[src/rtl/clock_period_monitor.sv]
// Measures period and high time (in clk cycles) of a clk-synchronous waveform, with lock and timeout flags.
// Optional macro CLKMON_SYNC_EN inserts a 2-flop input synchronizer, which delays all responses by 2 cycles.
module clock_period_monitor #(
  parameter int CNT_W    = 8,
  parameter int LOCK_CNT = 4
) (
  input  logic             clk,
  input  logic             reset,
  input  logic             sig_in,
  output logic [CNT_W-1:0] period,
  output logic [CNT_W-1:0] high_time,
  output logic             meas_valid,
  output logic             locked,
  output logic             timeout
);

  localparam logic [CNT_W-1:0] CNT_MAX  = '1;
  localparam logic [3:0]       LOCK_TGT = 4'(LOCK_CNT);

  typedef enum logic {IDLE, MEAS} state_e;

  state_e           state_q, state_d;
  logic             sig_s, sig_d_q, rise;
  logic [CNT_W-1:0] per_cnt_q, per_cnt_d, hi_cnt_q, hi_cnt_d;
  logic [CNT_W-1:0] period_q, period_d, high_q, high_d;
  logic             valid_q, valid_d, locked_q, locked_d, timeout_q, timeout_d;
  logic [3:0]       match_q, match_d;

`ifdef CLKMON_SYNC_EN
  logic [1:0] sync_q;
  always_ff @(posedge clk) begin
    if (reset) sync_q <= '0;
    else       sync_q <= {sync_q[0], sig_in};
  end
  assign sig_s = sync_q[1];
`else
  assign sig_s = sig_in;
`endif

  // sig_d resets to 0, so a high input right after reset counts as a rise.
  assign rise = sig_s & ~sig_d_q;

  always_comb begin
    state_d   = state_q;
    per_cnt_d = per_cnt_q;
    hi_cnt_d  = hi_cnt_q;
    period_d  = period_q;
    high_d    = high_q;
    valid_d   = 1'b0;
    locked_d  = locked_q;
    timeout_d = timeout_q;
    match_d   = match_q;
    if (state_q == IDLE) begin
      if (rise) begin
        per_cnt_d = {{(CNT_W-1){1'b0}}, 1'b1};
        hi_cnt_d  = {{(CNT_W-1){1'b0}}, 1'b1};
        state_d   = MEAS;
      end
    end else if (rise) begin
      period_d  = per_cnt_q;
      high_d    = hi_cnt_q;
      valid_d   = 1'b1;
      timeout_d = 1'b0;
      per_cnt_d = {{(CNT_W-1){1'b0}}, 1'b1};
      hi_cnt_d  = {{(CNT_W-1){1'b0}}, 1'b1};
      // match_q==0 marks the first measurement since reset or timeout.
      if (match_q == 4'd0 || per_cnt_q != period_q || hi_cnt_q != high_q) match_d = 4'd1;
      else if (match_q < LOCK_TGT)                                       match_d = match_q + 4'd1;
      locked_d = (match_d == LOCK_TGT);
    end else if (per_cnt_q == CNT_MAX) begin
      state_d   = IDLE;
      timeout_d = 1'b1;
      locked_d  = 1'b0;
      match_d   = 4'd0;
    end else begin
      per_cnt_d = per_cnt_q + {{(CNT_W-1){1'b0}}, 1'b1};
      hi_cnt_d  = hi_cnt_q + {{(CNT_W-1){1'b0}}, sig_s};
    end
  end

  always_ff @(posedge clk) begin
    if (reset) begin
      state_q   <= IDLE;
      sig_d_q   <= 1'b0;
      per_cnt_q <= '0;
      hi_cnt_q  <= '0;
      period_q  <= '0;
      high_q    <= '0;
      valid_q   <= 1'b0;
      locked_q  <= 1'b0;
      timeout_q <= 1'b0;
      match_q   <= 4'd0;
    end else begin
      state_q   <= state_d;
      sig_d_q   <= sig_s;
      per_cnt_q <= per_cnt_d;
      hi_cnt_q  <= hi_cnt_d;
      period_q  <= period_d;
      high_q    <= high_d;
      valid_q   <= valid_d;
      locked_q  <= locked_d;
      timeout_q <= timeout_d;
      match_q   <= match_d;
    end
  end

  assign period     = period_q;
  assign high_time  = high_q;
  assign meas_valid = valid_q;
  assign locked     = locked_q;
  assign timeout    = timeout_q;

endmodule

[config.mk]
export PLATFORM = ihp-sg13g2
export DESIGN_NAME = clock_period_monitor
export DESIGN_NICKNAME = d
export VERILOG_FILES = /design/src/rtl/clock_period_monitor.sv
export SDC_FILE = /design/constraint.sdc
export NUM_CORES = 1
export LEC_CHECK = 0
export ABC_AREA = 1
export BUFFER_PORTS_ARGS = -buffer_cell sg13g2_buf_2
export CORE_MARGIN = 25
export CORE_UTILIZATION = 50
export CTS_BUF_LIST = sg13g2_buf_2
export CTS_CLUSTER_DIAMETER = 30
export CTS_CLUSTER_SIZE = 5
export DETAILED_ROUTE_END_ITERATION = 10
export PLACE_DENSITY = 0.83
export SYNTH_ARGS = -nofsm -noshare
export SYNTH_HDL_FRONTEND = slang
export SYNTH_SLANG_ARGS = --single-unit
export TNS_END_PERCENT = 1
[constraint.sdc]
create_clock -name clk -period 1.2 [get_ports clk]
set_input_delay 0.18 -clock clk [delete_from_list [all_inputs] [get_ports clk]]
set_output_delay 0.18 -clock clk [all_outputs]
set_load 0.05 [all_outputs]
* Word-level counts from Yosys, hierarchy flattened
Index checks and enable logic that the tools add are counted.
** Word-level totals
- Word-level logic and storage cells :: 52
- Memory bits (writable) :: 0
- Bits of input ports :: 3
- Latch bits :: 0
- Register bits after elaboration :: 41
- Output and inout port bits :: 19
- Bits in read-only memories :: 0
- Memories kept :: 0
** Operators by class
- $lt $le $gt $ge :: 1
- Divide/modulo/power cells :: 0
- Reduce and logical (&&, ||, !) cells :: 9
- Bitwise gates (word level) :: 3
- Mux-type cells :: 21
- Shifts and indexed selects :: 0
- Multipliers :: 0
- Equality and inequality tests :: 5
- Add/sub/neg operators :: 3
** Operators with widths (count)
- $mux W8 :: 7
- $mux W4 :: 6
- $ne A8 B8 Y1 :: 2
- $add A8 B1 Y8 :: 1
- $add A8 B1 Y8 const B :: 1
- $eq A8 B8 Y1 const B :: 1
- $mux W1 :: 8
- $reduce_and A2 Y1 :: 3
- $add A4 B1 Y4 const B :: 1
- $eq A4 B3 Y1 const B :: 1
- $logic_not A4 Y1 :: 1
- $lt A4 B3 Y1 const B :: 1
- $reduce_bool A2 Y1 :: 2
- $logic_or A1 B1 Y1 :: 2
- $ne A2 B2 Y1 const B :: 1
- $not A1 Y1 :: 2
- $reduce_or A2 Y1 :: 1
- $and A1 B1 Y1 :: 1

* Longest topological paths before layout
Gate-level depths: netlist (run 1).
- Depth in word-level cells :: 8
- Gate-level depth with buffers :: 12
- Mapped depth without buffers :: 11

* Worst setup path after synthesis (run 1)
Ideal clock, no wire load.
- Kind :: reg-to-reg
- Start point :: register per_cnt_q[0]
- End point :: register hi_cnt_q[6]
- Setup time :: 0.121 ns
- Stages on the path, launching flop included :: 13
- Arrival :: 1.140 ns
- Data required time :: 1.079 ns
- Period minus slack after synthesis :: 1.261 ns
- Setup slack :: -0.061 ns
- Buffers on the path :: 1
- Cell sequence :: dfrbpq_1 nand3_1 nor2b_2 nand3_1 nor2_2 nand2_2 nand2_2 nand2_2 inv_4 buf_8 nor2b_2 nand2_1 a21oi_2
** On the way
- Word-level cells in the longest chain between the ends :: 3
** RTL lines
- start: declaration :: line 24 : logic [CNT_W-1:0] per_cnt_q, per_cnt_d, hi_cnt_q, hi_cnt_d;
- start signal: assignment :: line 96 : per_cnt_q <= per_cnt_d;
- $eq A8 B8 Y1 :: line 70 : end else if (per_cnt_q == CNT_MAX) begin
- $ne A2 B2 Y1 (no line)
- $reduce_and A2 Y1 (no line)
- end signal: assignment :: line 97 : hi_cnt_q <= hi_cnt_d;
- end: declaration :: line 24
Every way passes these cells.
A chain may end at the register's enable or synchronous reset.

* Final worst setup path (run 1)
- Start point :: register per_cnt_q[0]
- End point :: register locked_q, in the netlist locked
** On the way
- Word-level cells in the longest chain between the ends :: 8
- Elaborated cells on any way between the ends :: 11
- Those cells by class :: eq/ne: 3; mux: 4; reduce/logical: 4
** RTL lines
- $ne A8 B8 Y1 :: line 67 : if (match_q == 4'd0 || per_cnt_q != period_q || hi_cnt_q != high_q) match_d = 4'd1;
- $logic_or A1 B1 Y1 (2 in series) :: line 67
- $mux W4 :: line 67
- $mux W4 :: line 59 : end else if (rise) begin
- $mux W4 :: line 53 : if (state_q == IDLE) begin
- $eq A4 B3 Y1 :: line 69 : locked_d = (match_d == LOCK_TGT);
- $mux W1 :: line 59
- end signal: assignment :: line 101 : locked_q <= locked_d;
- end: declaration :: line 26 : logic valid_q, valid_d, locked_q, locked_d, timeout_q, timeout_d;
Parallel ways exist; a longest one is shown, timed or not. The select of a mux whose other input is x is not followed.

==> flow_metrics.env, run 1 <==
export IMPL_htreeDepth=3
export IMPL_portBuffers=21
export IMPL_yosys_cell_types_count=27
export IMPL_synth_area_per_cell_sq_um=15.4
export IMPL_routed_wl_um=7070
export IMPL_vdd_drop_max_v=0.00304
export IMPL_yosysSeqAreaShare_pct=52.9
export IMPL_critPathLaunchType="flip-flop"
export IMPL_worst_path_buf_inv=1
export IMPL_post_drt_wl_per_cell_um=19.4
export IMPL_crit_chain="nand3_1 -> nor2b_2 -> nand3_1 -> nor2_2 -> nand3_1 -> buf_2 -> nand2_2 -> nor2b_2 -> nand2_2 -> a21oi_2"
export IMPL_dr_pass1_iters=4
export IMPL_synth_top_cell_area_share_pct=52.9
export IMPL_ctsHoldBuffers=0
export IMPL_path_max_fanout=4
export IMPL_ys_seq_elements=41
export IMPL_numCtsBuffers=9
export IMPL_max_freq_mhz=809
export IMPL_n_antenna_cell=0
export IMPL_grt_antenna_before_repair=0
export IMPL_setup_tns_ns=-0.154
export IMPL_fin_crit_ns=1.24
export IMPL_dr_total_vias=1849
export IMPL_via_per_inst=5.08
export IMPL_grt_max_degree=9
export IMPL_relSlewSlack_pct=90.3
export IMPL_cts_max_path_buffers=2
export IMPL_hold_class="primary input to flip-flop"
export IMPL_start_util_pct=52.9
export IMPL_synthFlopType="dfrbpq_1"
export IMPL_clock_latency_ns=0.25
export IMPL_n_fill_cell=355
export IMPL_clk_pin_slew_ns=0.07
export IMPL_required_ns=1.33
export IMPL_setup_viol=8
export IMPL_drv_fanout=0
export IMPL_path_class="flip-flop to flip-flop"
export IMPL_grt_pass1_wl_um=11500
export IMPL_worstPathArrival_ns=1.37
export IMPL_overflow=0
export IMPL_drv_cap=0
export IMPL_clkSinkCount=41
export IMPL_rows=22
export IMPL_post_route_util_pct=66.7
export IMPL_finalClockSkew_ns=0.0117
export IMPL_cts_tree="built"
export IMPL_syn_to_final_growth_pct=26.1
export IMPL_track_usage_pct=5.21
export IMPL_drive_above_1_share_pct=19.5
export IMPL_drc=0
export IMPL_core_sq_um=7190
export IMPL_syn_inst=247
export IMPL_synth_top_area_cell="dfrbpq_1"
export IMPL_critPathCaptureType="flip-flop"
export IMPL_p_per_area_nw_per_um2=527
export IMPL_cp_top_family="simple AND/OR/NAND/NOR gates"
export IMPL_rsz0062_at_grt="yes"
export IMPL_worst_slew_pin_slew_ns=0.244
export IMPL_dieArea_sq_um=18800
export IMPL_yosys_warnings=1
export IMPL_root_buffer="buf_2"
export IMPL_synth_area_sq_um=3800
export IMPL_dieHeight_um=137
export IMPL_outcome="finished with violations"
export IMPL_drt_iter0_drc=115
export IMPL_violations="setup timing"
export IMPL_fin_ws_ns=-0.0358
export IMPL_cp_common_cell="nand3_1"
export IMPL_hold_viol=0
export IMPL_io_pins=22
export IMPL_min_period_over_period_pct=103
export IMPL_grt_pass1_vias=1850
export IMPL_slowest_delay_ns=0.21
export IMPL_nets=362
export IMPL_tapCellCount=0
export IMPL_dp_final_hpwl_um=5400
export IMPL_crit_slowest_cell="dfrbpq_2"
export IMPL_slew_viol_final=0
export IMPL_die_w_um=137
export IMPL_ant_nets=0
export IMPL_leakagePower_uw=0.172
export IMPL_synthTopCellsByArea="dfrbpq_1 (53%), nand2_1 (7.5%), o21ai_1 (5.5%)"
export IMPL_gp_congestion=0.473
[final timing paths]
| path | slack, ns | from | endpoint | cells after the start |
|---|---|---|---|---|
| setup / recovery | -0.04 | per_cnt_q[0] | locked | 10 |
| hold / removal | 0.1 | sig_in | sig_d_q | 3 |
| setup reg to reg | -0.04 | per_cnt_q[0] | locked | 10 |
| hold reg to reg | 0.32 | timeout | timeout | 2 |
[cells by family after synthesis]
group / Yosys count / synth area share [%]
and+or+nand+nor: 99 / 22.0
AOI/OAI and AO/OA: 47 / 11.5
DFF: 41 / 52.9
buffers and inverters: 41 / 6.64
xor gates and xnor gates: 18 / 6.88
other: 1 / 0.191
[per-stage QoR]
| stage | instances | instance area, sq um | setup WS [ns] | hold slack [ns] | total power [uW] |
|---|---|---|---|---|---|
| after CTS | 363 | 4730 | -0.00855 | 0.0894 | 2530 |
| after floorplan | 287 | 4090 | -0.0458 | 0.236 | 2010 |
| after detailed placement | 335 | 4500 | -0.0760 | 0.284 | 2060 |
| after global routing | 364 | 4790 | -0.157 | 0.0687 | 2620 |
| final | 364 | 4790 | -0.0358 | 0.0955 | 2530 |
| after global placement | 335 | 4500 | -0.0408 | 0.281 | 2060 |
[sequential cells by signal (all words and copies together), names as in the netlist]
| signal | flops |
|---|---|
| locked | 1 |
| timeout | 1 |
| state_q | 1 |
| per_cnt_q | 8 |
| period | 8 |
| high_time | 8 |
| match_q | 4 |
| meas_valid | 1 |
| hi_cnt_q | 8 |
| sig_d_q | 1 |
[cell usage in the layout (no fill, tap or decap), types with 2 or more instances in the layout]
| cell | n |
|---|---|
| inv_1 | 43 |
| tiehi | 41 |
| dfrbpq_1 | 38 |
| buf_2 | 37 |
| buf_1 | 35 |
| nand2_1 | 34 |
| nor2_1 | 25 |
| o21ai_1 | 23 |
| a21oi_1 | 17 |
| xnor2_1 | 13 |
| nand2_2 | 8 |
| nor2_2 | 6 |
| nand3_1 | 6 |
| a21oi_2 | 5 |
| xor2_1 | 5 |
| nor3_2 | 5 |
| nor2b_2 | 4 |
| nor2b_1 | 3 |
| dfrbpq_2 | 3 |
| nor3_1 | 2 |
| a22oi_1 | 2 |
| buf_8 | 2 |
[power by group]
group | total [uW] | switching, uW | internal [uW]
combinational | 176 | 115 | 60.9
sequential | 1870 | 9.97 | 1860
clock | 483 | 317 | 166
[layer usage]
metal	global-route usage (%)	wire (um)
Metal5	0	0
Metal4	0.212	314
Metal3	7.92	2910
Metal2	13.4	3850
[layout make-up]
cell class	instances	area (sq um)	area share, %
Clock buffer	9	81.6	1.70
Inverter	37	207	4.32
Tie cell	41	298	6.21
Clock inverter	7	38.1	0.795
Multi-Input combinational cell	164	1600	33.3
Sequential cell	41	2010	42.0
Timing Repair Buffer	65	555	11.6
[synthesized netlist by cell type, drive strengths merged (2+ instances only)]
library cell / instances
o21ai: 23
nor2: 31
xnor2: 13
a21oi: 22
nand3: 6
buf: 4
inv: 37
xor2: 5
nor3: 7
nor2b: 7
nand2: 42
dfrbpq: 41
a22oi: 2
[worst register-to-register path, stage by stage (launching register included)]
cell and delay (ns):
dfrbpq_2 0.21, nand3_1 0.10, nor2b_2 0.08, nand3_1 0.11, nor2_2 0.12, nand3_1 0.11, buf_2 0.11, nand2_2 0.04
nor2b_2 0.13, nand2_2 0.06, a21oi_2 0.06
[repair_timing]
| item | CTS | global route |
|---|---|---|
| setup endpoints to repair | 20 | 22 |
| pin swaps | 3 | 2 |
| resized for setup | 7 | 14 |
| setup buffers | 12 | 1 |
Power figures use the tool's default switching activity.
==> inputs of run 2 (changes only) <==
--- a/config.mk
+++ b/config.mk
@@ -13,7 +13,9 @@
 export CTS_CLUSTER_DIAMETER = 30
 export CTS_CLUSTER_SIZE = 5
 export DETAILED_ROUTE_END_ITERATION = 10
-export PLACE_DENSITY = 0.83
+export PLACE_DENSITY = 0.74
+export SETUP_SLACK_MARGIN = 0.4
+export SLEW_MARGIN = 20
 export SYNTH_ARGS = -nofsm -noshare
 export SYNTH_HDL_FRONTEND = slang
 export SYNTH_SLANG_ARGS = --single-unit
==> run 2 against run 1 <==
The flow still finishes with violations (setup timing); critical path depth stayed put; combinational power hardly changed; worst setup slack got worse by 0.00090 ns; critical endpoint is now timeout; via count shrank 0.32%; first-iteration DRC count shrank 5.2%; fmax about the same; register-to-register slack about the same; total power up 0.11%; clock-buffer cell count unchanged; highest routed layer is now Metal5; largest cell class unchanged.
==> flow_metrics.env, run 2 (same netlist as run 1, synthesis figures left out) <==
export IMPL_outcome="finished with violations"
export IMPL_violations="setup timing"
export IMPL_clock_latency_ns=0.26
export IMPL_nets=361
export IMPL_slowest_delay_ns=0.20
export IMPL_io_pins=22
export IMPL_critPathCaptureType="flip-flop"
export IMPL_overflow=0
export IMPL_leakagePower_uw=0.163
export IMPL_grt_pass1_vias=1808
export IMPL_htreeDepth=3
export IMPL_grt_antenna_before_repair=0
export IMPL_hold_viol=0
export IMPL_wl_metal2_um=3620
export IMPL_p_per_area_nw_per_um2=495
export IMPL_gp_congestion=0.460
export IMPL_grt_max_degree=9
export IMPL_numCtsBuffers=9
export IMPL_dieHeight_um=137
export IMPL_cp_num_cells=10
export IMPL_required_ns=1.33
export IMPL_ff2ff_setup_slack_ns=-0.04
export IMPL_tapCellCount=0
export IMPL_worstPathArrival_ns=1.37
export IMPL_drv_cap=0
export IMPL_seqCellArea_sq_um=2040
export IMPL_path_class="flip-flop to flip-flop"
export IMPL_min_period_over_period_pct=103
export IMPL_dp_final_hpwl_um=5140
export IMPL_drc=0
export IMPL_path_max_fanout=3
export IMPL_holdPathStages=3
export IMPL_rsz0062_at_grt="yes"
export IMPL_via_per_inst=5.08
export IMPL_rows=22
export IMPL_worst_slew_pin_slew_ns=0.233
export IMPL_multi_input_area_sq_um=1610
export IMPL_track_usage_pct=5.06
export IMPL_root_buffer="buf_2"
export IMPL_critPathLaunchType="flip-flop"
export IMPL_cp_top_family="simple AND/OR/NAND/NOR gates"
export IMPL_finalPower_uw=2530
export IMPL_drive_above_1_share_pct=25.1
export IMPL_reg2reg_from="per_cnt_q[1]"
export IMPL_max_freq_mhz=809
export IMPL_grt_pass1_wl_um=10900
export IMPL_relSlewSlack_pct=90.7
export IMPL_hold_class="primary input to flip-flop"
export IMPL_whs_ns=0.0994
export IMPL_clk_pin_slew_ns=0.07
export IMPL_drv_fanout=0
export IMPL_fin_ws_ns=-0.0367
export IMPL_finalClockSkew_ns=0.00993
export IMPL_setup_viol=7
export IMPL_ctsHoldBuffers=0
export IMPL_worstReg2RegEnd="timeout"
export IMPL_r2r_cells=10
export IMPL_cts_tree="built"
export IMPL_post_drt_wl_per_cell_um=18.7
export IMPL_cts_max_path_buffers=2
export IMPL_die_w_um=137
export IMPL_fin_crit_ns=1.24
export IMPL_dieArea_sq_um=18800
export IMPL_metal3_length_um=2850
export IMPL_ant_nets=0
export IMPL_startpoint="per_cnt_q[1]"
export IMPL_slew_viol_final=0
export IMPL_crit_chain="nand3_1 -> nor2b_2 -> nand3_1 -> nor2_2 -> nand3_1 -> buf_1 -> buf_1 -> buf_1 -> buf_1 -> a21oi_2"
export IMPL_routed_wl_um=6790
export IMPL_drt_iter0_drc=109
export IMPL_routed_wl_metal4_um=311
export IMPL_endpoint="timeout"
export IMPL_n_fill_cell=346
export IMPL_cp_common_cell="buf_1"
export IMPL_start_util_pct=52.9
export IMPL_portBuffers=21
export IMPL_clkSinkCount=41
export IMPL_most_common_layout_cells="inv_1 (41), tiehi (41), nand2_1 (35)"
export IMPL_syn_to_final_growth_pct=34.5
export IMPL_vdd_drop_max_v=0.00659
export IMPL_worst_path_buf_inv=4
export IMPL_dr_total_vias=1843
export IMPL_core_sq_um=7190
export IMPL_dr_pass1_iters=4
export IMPL_crit_slowest_cell="dfrbpq_2"
export IMPL_n_antenna_cell=0
==> run 2: what timing repair did <==
item / CTS / global route
pin swaps: 9 / 6
resized for setup: 61 / 21
setup buffers: 10 / 2
endpoints found under the setup margin: 58 / 58
==> run 2: per-stage QoR <==
| stage | cells | utilization [%] | TNS, ns | setup WS, ns | instance area, sq um |
|---|---|---|---|---|---|
| global placement | 335 | 62.2 | -0.0622 | -0.0370 | 4470 |
| finish | 363 | 71.1 | -0.145 | -0.0367 | 5110 |
| global route | 363 | 71.1 | -1.62 | -0.140 | 5110 |
| CTS | 361 | 69.5 | -0.0273 | -0.0237 | 4990 |
| floorplan | 287 | - | -0.272 | -0.0458 | 4090 |
| detailed placement | 335 | 62.2 | -0.201 | -0.0823 | 4470 |
==> run 2: how the worst min path moves through the flow <==
stage | from | to | slack, ns
final | sig_in | sig_d_q | 0.1
after global routing | sig_in | sig_d_q | 0.06
after CTS | sig_in | sig_d_q | 0.08
after detailed placement | match_q[3] | match_q[3] | 0.30
after global placement | timeout | timeout | 0.28
after floorplan | reset | hi_cnt_q[2] | 0.24
==> run 2: routing by layer <==
metal   vias up  part of all wire (%)  global-route usage [%]
Metal4        2                   4.6                  0.0944
Metal1     1002                     -                       -
Metal3       50                    42                    7.55
Metal5        -                 0.074                       0
Metal2      789                    53                    13.2
==> run 2: where the power goes <==
group | switching [uW] | internal, uW
clock | 313 | 166
combinational | 114 | 63.0
sequential | 12.6 | 1860
total | 440 | 2090
==> run 2: final cells by class <==
cell class | instances | area share [%]
inverters | 37 | 4.12
tie cells | 41 | 5.82
flip-flops and latches | 41 | 40.0
clock inverters | 7 | 0.746
repair buffers | 64 | 16.3
clock buffers | 9 | 1.60
multi-input cells | 164 | 31.5
==> run 2: worst min-delay path: stages <==
cell and delay [ns]:
buf_2 0.07, inv_1 0.05, nor2_1 0.03
==> inputs of run 3 (changes only) <==
--- a/config.mk
+++ b/config.mk
@@ -5,7 +5,6 @@
 export SDC_FILE = /design/constraint.sdc
 export NUM_CORES = 1
 export LEC_CHECK = 0
-export ABC_AREA = 1
 export BUFFER_PORTS_ARGS = -buffer_cell sg13g2_buf_2
 export CORE_MARGIN = 25
 export CORE_UTILIZATION = 50
@@ -13,7 +12,7 @@
 export CTS_CLUSTER_DIAMETER = 30
 export CTS_CLUSTER_SIZE = 5
 export DETAILED_ROUTE_END_ITERATION = 10
-export PLACE_DENSITY = 0.74
+export PLACE_DENSITY = 0.73
 export SETUP_SLACK_MARGIN = 0.4
 export SLEW_MARGIN = 20
 export SYNTH_ARGS = -nofsm -noshare
==> constraint.sdc (replaced) <==
create_clock -name clk -period 1.4 [get_ports clk]
set_input_delay 0.21 -clock clk [delete_from_list [all_inputs] [get_ports clk]]
set_output_delay 0.21 -clock clk [all_outputs]
set_load 0.05 [all_outputs]
==> run 3 against run 2 <==
The flow now finishes without violations; routed wire length increased by 3.3%; largest cell class unchanged; die area decreased by 1.0%; clock-buffer cell count unchanged; critical endpoint is now hi_cnt_q[3]; clock power decreased by 15%; via count decreased by 4.6%; worst hold slack improved by 0.042 ns; first-iteration DRC count decreased by 22%; utilization decreased by 6.3 points; area after synthesis decreased by 1.6%; fmax increased by 10%; critical path depth decreased by 3.
==> flow_metrics.env, run 3 <==
export IMPL_outcome="complete, no violations"
export IMPL_sw_frac_of_total_pct=16.9
export IMPL_path_class="flip-flop to flip-flop"
export IMPL_drt_iter0_drc=85
export IMPL_fin_crit_ns=1.12
export IMPL_drive_above_1_share_pct=24.1
export IMPL_hold_viol=0
export IMPL_clk_pin_slew_ns=0.08
export IMPL_worst_slew_pin_slew_ns=0.192
export IMPL_cp_num_cells=7
export IMPL_most_common_layout_cells="tiehi (41), buf_2 (38), inv_1 (30)"
export IMPL_power_frac_seq_pct=75.0
export IMPL_critPathCaptureType="flip-flop"
export IMPL_dp_slack_ns=0.173
export IMPL_grt_util_metal2_pct=14.7
export IMPL_syn_inst=217
export IMPL_dp_final_hpwl_um=5250
export IMPL_core_sq_um=7150
export IMPL_via_per_inst=5.57
export IMPL_worst_path_buf_inv=2
export IMPL_grt_max_degree=9
export IMPL_cts_tree="built"
export IMPL_synthTopCellsByCount="dfrbpq_1 (41), inv_1 (23), xnor2_1 (21)"
export IMPL_slew_viol_final=0
export IMPL_drv_fanout=0
export IMPL_dieHeight_um=136
export IMPL_relSlewSlack_pct=92.3
export IMPL_clock_latency_ns=0.27
export IMPL_yosysSeqAreaShare_pct=53.7
export IMPL_setup_tns_ns=0
export IMPL_yosys_cell_count_top_type="dfrbpq_1"
export IMPL_critPathLaunchType="flip-flop"
export IMPL_start_util_pct=52.3
export IMPL_reg2reg_from="per_cnt_q[3]"
export IMPL_dr_total_vias=1759
export IMPL_internal_power_uw=1780
export IMPL_seqCellArea_sq_um=2050
export IMPL_required_ns=1.54
export IMPL_drc=0
export IMPL_final_common_cell="tiehi"
export IMPL_multi_input_area_sq_um=1600
export IMPL_use_metal4_pct=0.0757
export IMPL_drv_cap=0
export IMPL_routed_wl_um=7010
export IMPL_grt_pass1_vias=1746
export IMPL_tapCellCount=0
export IMPL_ff2ff_setup_slack_ns=0.28
export IMPL_hold_class="primary input to flip-flop"
export IMPL_setup_viol=0
export IMPL_rsz0062_at_grt="yes"
export IMPL_cts_max_path_buffers=2
export IMPL_overflow=0
export IMPL_path_max_fanout=7
export IMPL_min_period_over_period_pct=80.0
export IMPL_dr_pass1_iters=4
export IMPL_fin_ws_ns=0.280
export IMPL_ant_nets=0
export IMPL_post_drt_wl_per_cell_um=22.2
export IMPL_io_pins=22
export IMPL_finalPower_uw=2140
export IMPL_clockPowerShare_pct=19.1
export IMPL_synthFlopType="dfrbpq_1"
export IMPL_ys_seq_elements=41
export IMPL_power_frac_comb_pct=5.9
export IMPL_slowest_delay_ns=0.22
export IMPL_r2r_cells=7
export IMPL_vdd_drop_max_v=0.00251
export IMPL_n_antenna_cell=0
export IMPL_die_w_um=136
export IMPL_synth_top_cell_area_share_pct=53.7
export IMPL_synth_area_sq_um=3740
export IMPL_ctsHoldBuffers=0
export IMPL_grt_antenna_before_repair=0
export IMPL_gp_congestion=0.448
export IMPL_finalClockSkew_ns=0.0131
export IMPL_p_per_area_nw_per_um2=461
export IMPL_dieArea_sq_um=18600
export IMPL_power_switching_uw=362
export IMPL_synth_area_per_cell_sq_um=17.2
export IMPL_rows=22
export IMPL_cp_top_family="simple AND/OR/NAND/NOR gates"
export IMPL_synthTopCellsByArea="dfrbpq_1 (54%), xnor2_1 (8.2%), a22oi_1 (4.9%)"
export IMPL_use_metal3_pct=7.70
export IMPL_grt_most_used_layer="Metal2"
export IMPL_endpoint="hi_cnt_q[3]"
export IMPL_worstPathArrival_ns=1.26
export IMPL_leakagePower_uw=0.177
export IMPL_startpoint="per_cnt_q[3]"
export IMPL_worstReg2RegEnd="hi_cnt_q[3]"
export IMPL_track_usage_pct=5.40
export IMPL_max_freq_mhz=893
export IMPL_portBuffers=21
export IMPL_yosys_cell_types_count=28
export IMPL_root_buffer="buf_2"
export IMPL_htreeDepth=3
export IMPL_clkSinkCount=41
export IMPL_yosys_warnings=1
export IMPL_syn_to_final_growth_pct=23.9
export IMPL_grt_pass1_wl_um=10900
export IMPL_crit_chain="buf_1 -> nand4_1 -> o21ai_1 -> buf_2 -> a21oi_1 -> xnor2_1 -> nor2_1"
export IMPL_n_fill_cell=367
export IMPL_nets=314
export IMPL_synth_top_area_cell="dfrbpq_1"
export IMPL_numCtsBuffers=9
export IMPL_crit_slowest_cell="dfrbpq_2"
[run 3: cell families (layout without fill, tap and decap cells)]
logic type	after synthesis	in the layout	share of synthesized area [%]
compound gates	37	37	10.2
other cells	1	41	0.194
xor+xnor	30	30	11.6
simple gates	79	79	19.3
buf+inv	29	88	4.95
flops	41	41	53.7
[run 3: worst min-delay path by stage]
stage / startpoint / to / slack [ns] / depth (start not counted)
final: reset / state_q / 0.14 / 2
after detailed placement: timeout / timeout / 0.28 / 2
after floorplan: match_q[3] / match_q[3] / 0.29 / 2
after global placement: timeout / timeout / 0.28 / 2
after global routing: reset / state_q / 0.13 / 2
after CTS: reset / state_q / 0.13 / 2
[run 3: final cells by class]
type                       count  share of cell area [%]
inverter                      23                    2.70
timing repair buffer          49                    9.51
clock buffer                   9                    1.76
sequential                    41                    44.3
clock inverter                 7                   0.822
tie                           41                    6.42
multi-input combinational    146                    34.5
[run 3: power by group through the flow]
stage	clock network (uW)	logic [uW]	registers [uW]
floorplan	0	76.3	1640
global placement	0	104	1630
detailed placement	0	106	1630
CTS	419	122	1600
global route	457	140	1600
finish	408	127	1600
[run 3: layer usage]
metal	up-vias	routed length (um)
Metal5	-	0
Metal1	921	-
Metal3	39	2820
Metal2	799	3960
Metal4	0	231
[run 3: through the flow]
stage	hold slack (ns)	utilization [%]	instances	cell area [sq um]
floorplan	0.286	-	257	4060
global placement	0.283	60.3	288	4310
detailed placement	0.285	60.3	288	4310
CTS	0.132	64.6	314	4610
global route	0.127	64.9	316	4630
finish	0.141	64.9	316	4630
[run 3: worst register-to-register path: stages (launching register included)]
cell      delay (ns)
dfrbpq_2        0.22
buf_1           0.08
nand4_1         0.16
o21ai_1         0.14
buf_2           0.15
a21oi_1         0.09
xnor2_1         0.10
nor2_1          0.07
[run 3: timing repair]
item	CTS	global route
setup buffers	10	2
pin swaps	18	7
endpoints found under the setup margin	34	37
endpoints found under the hold margin	0	0
gates resized for setup	21	2
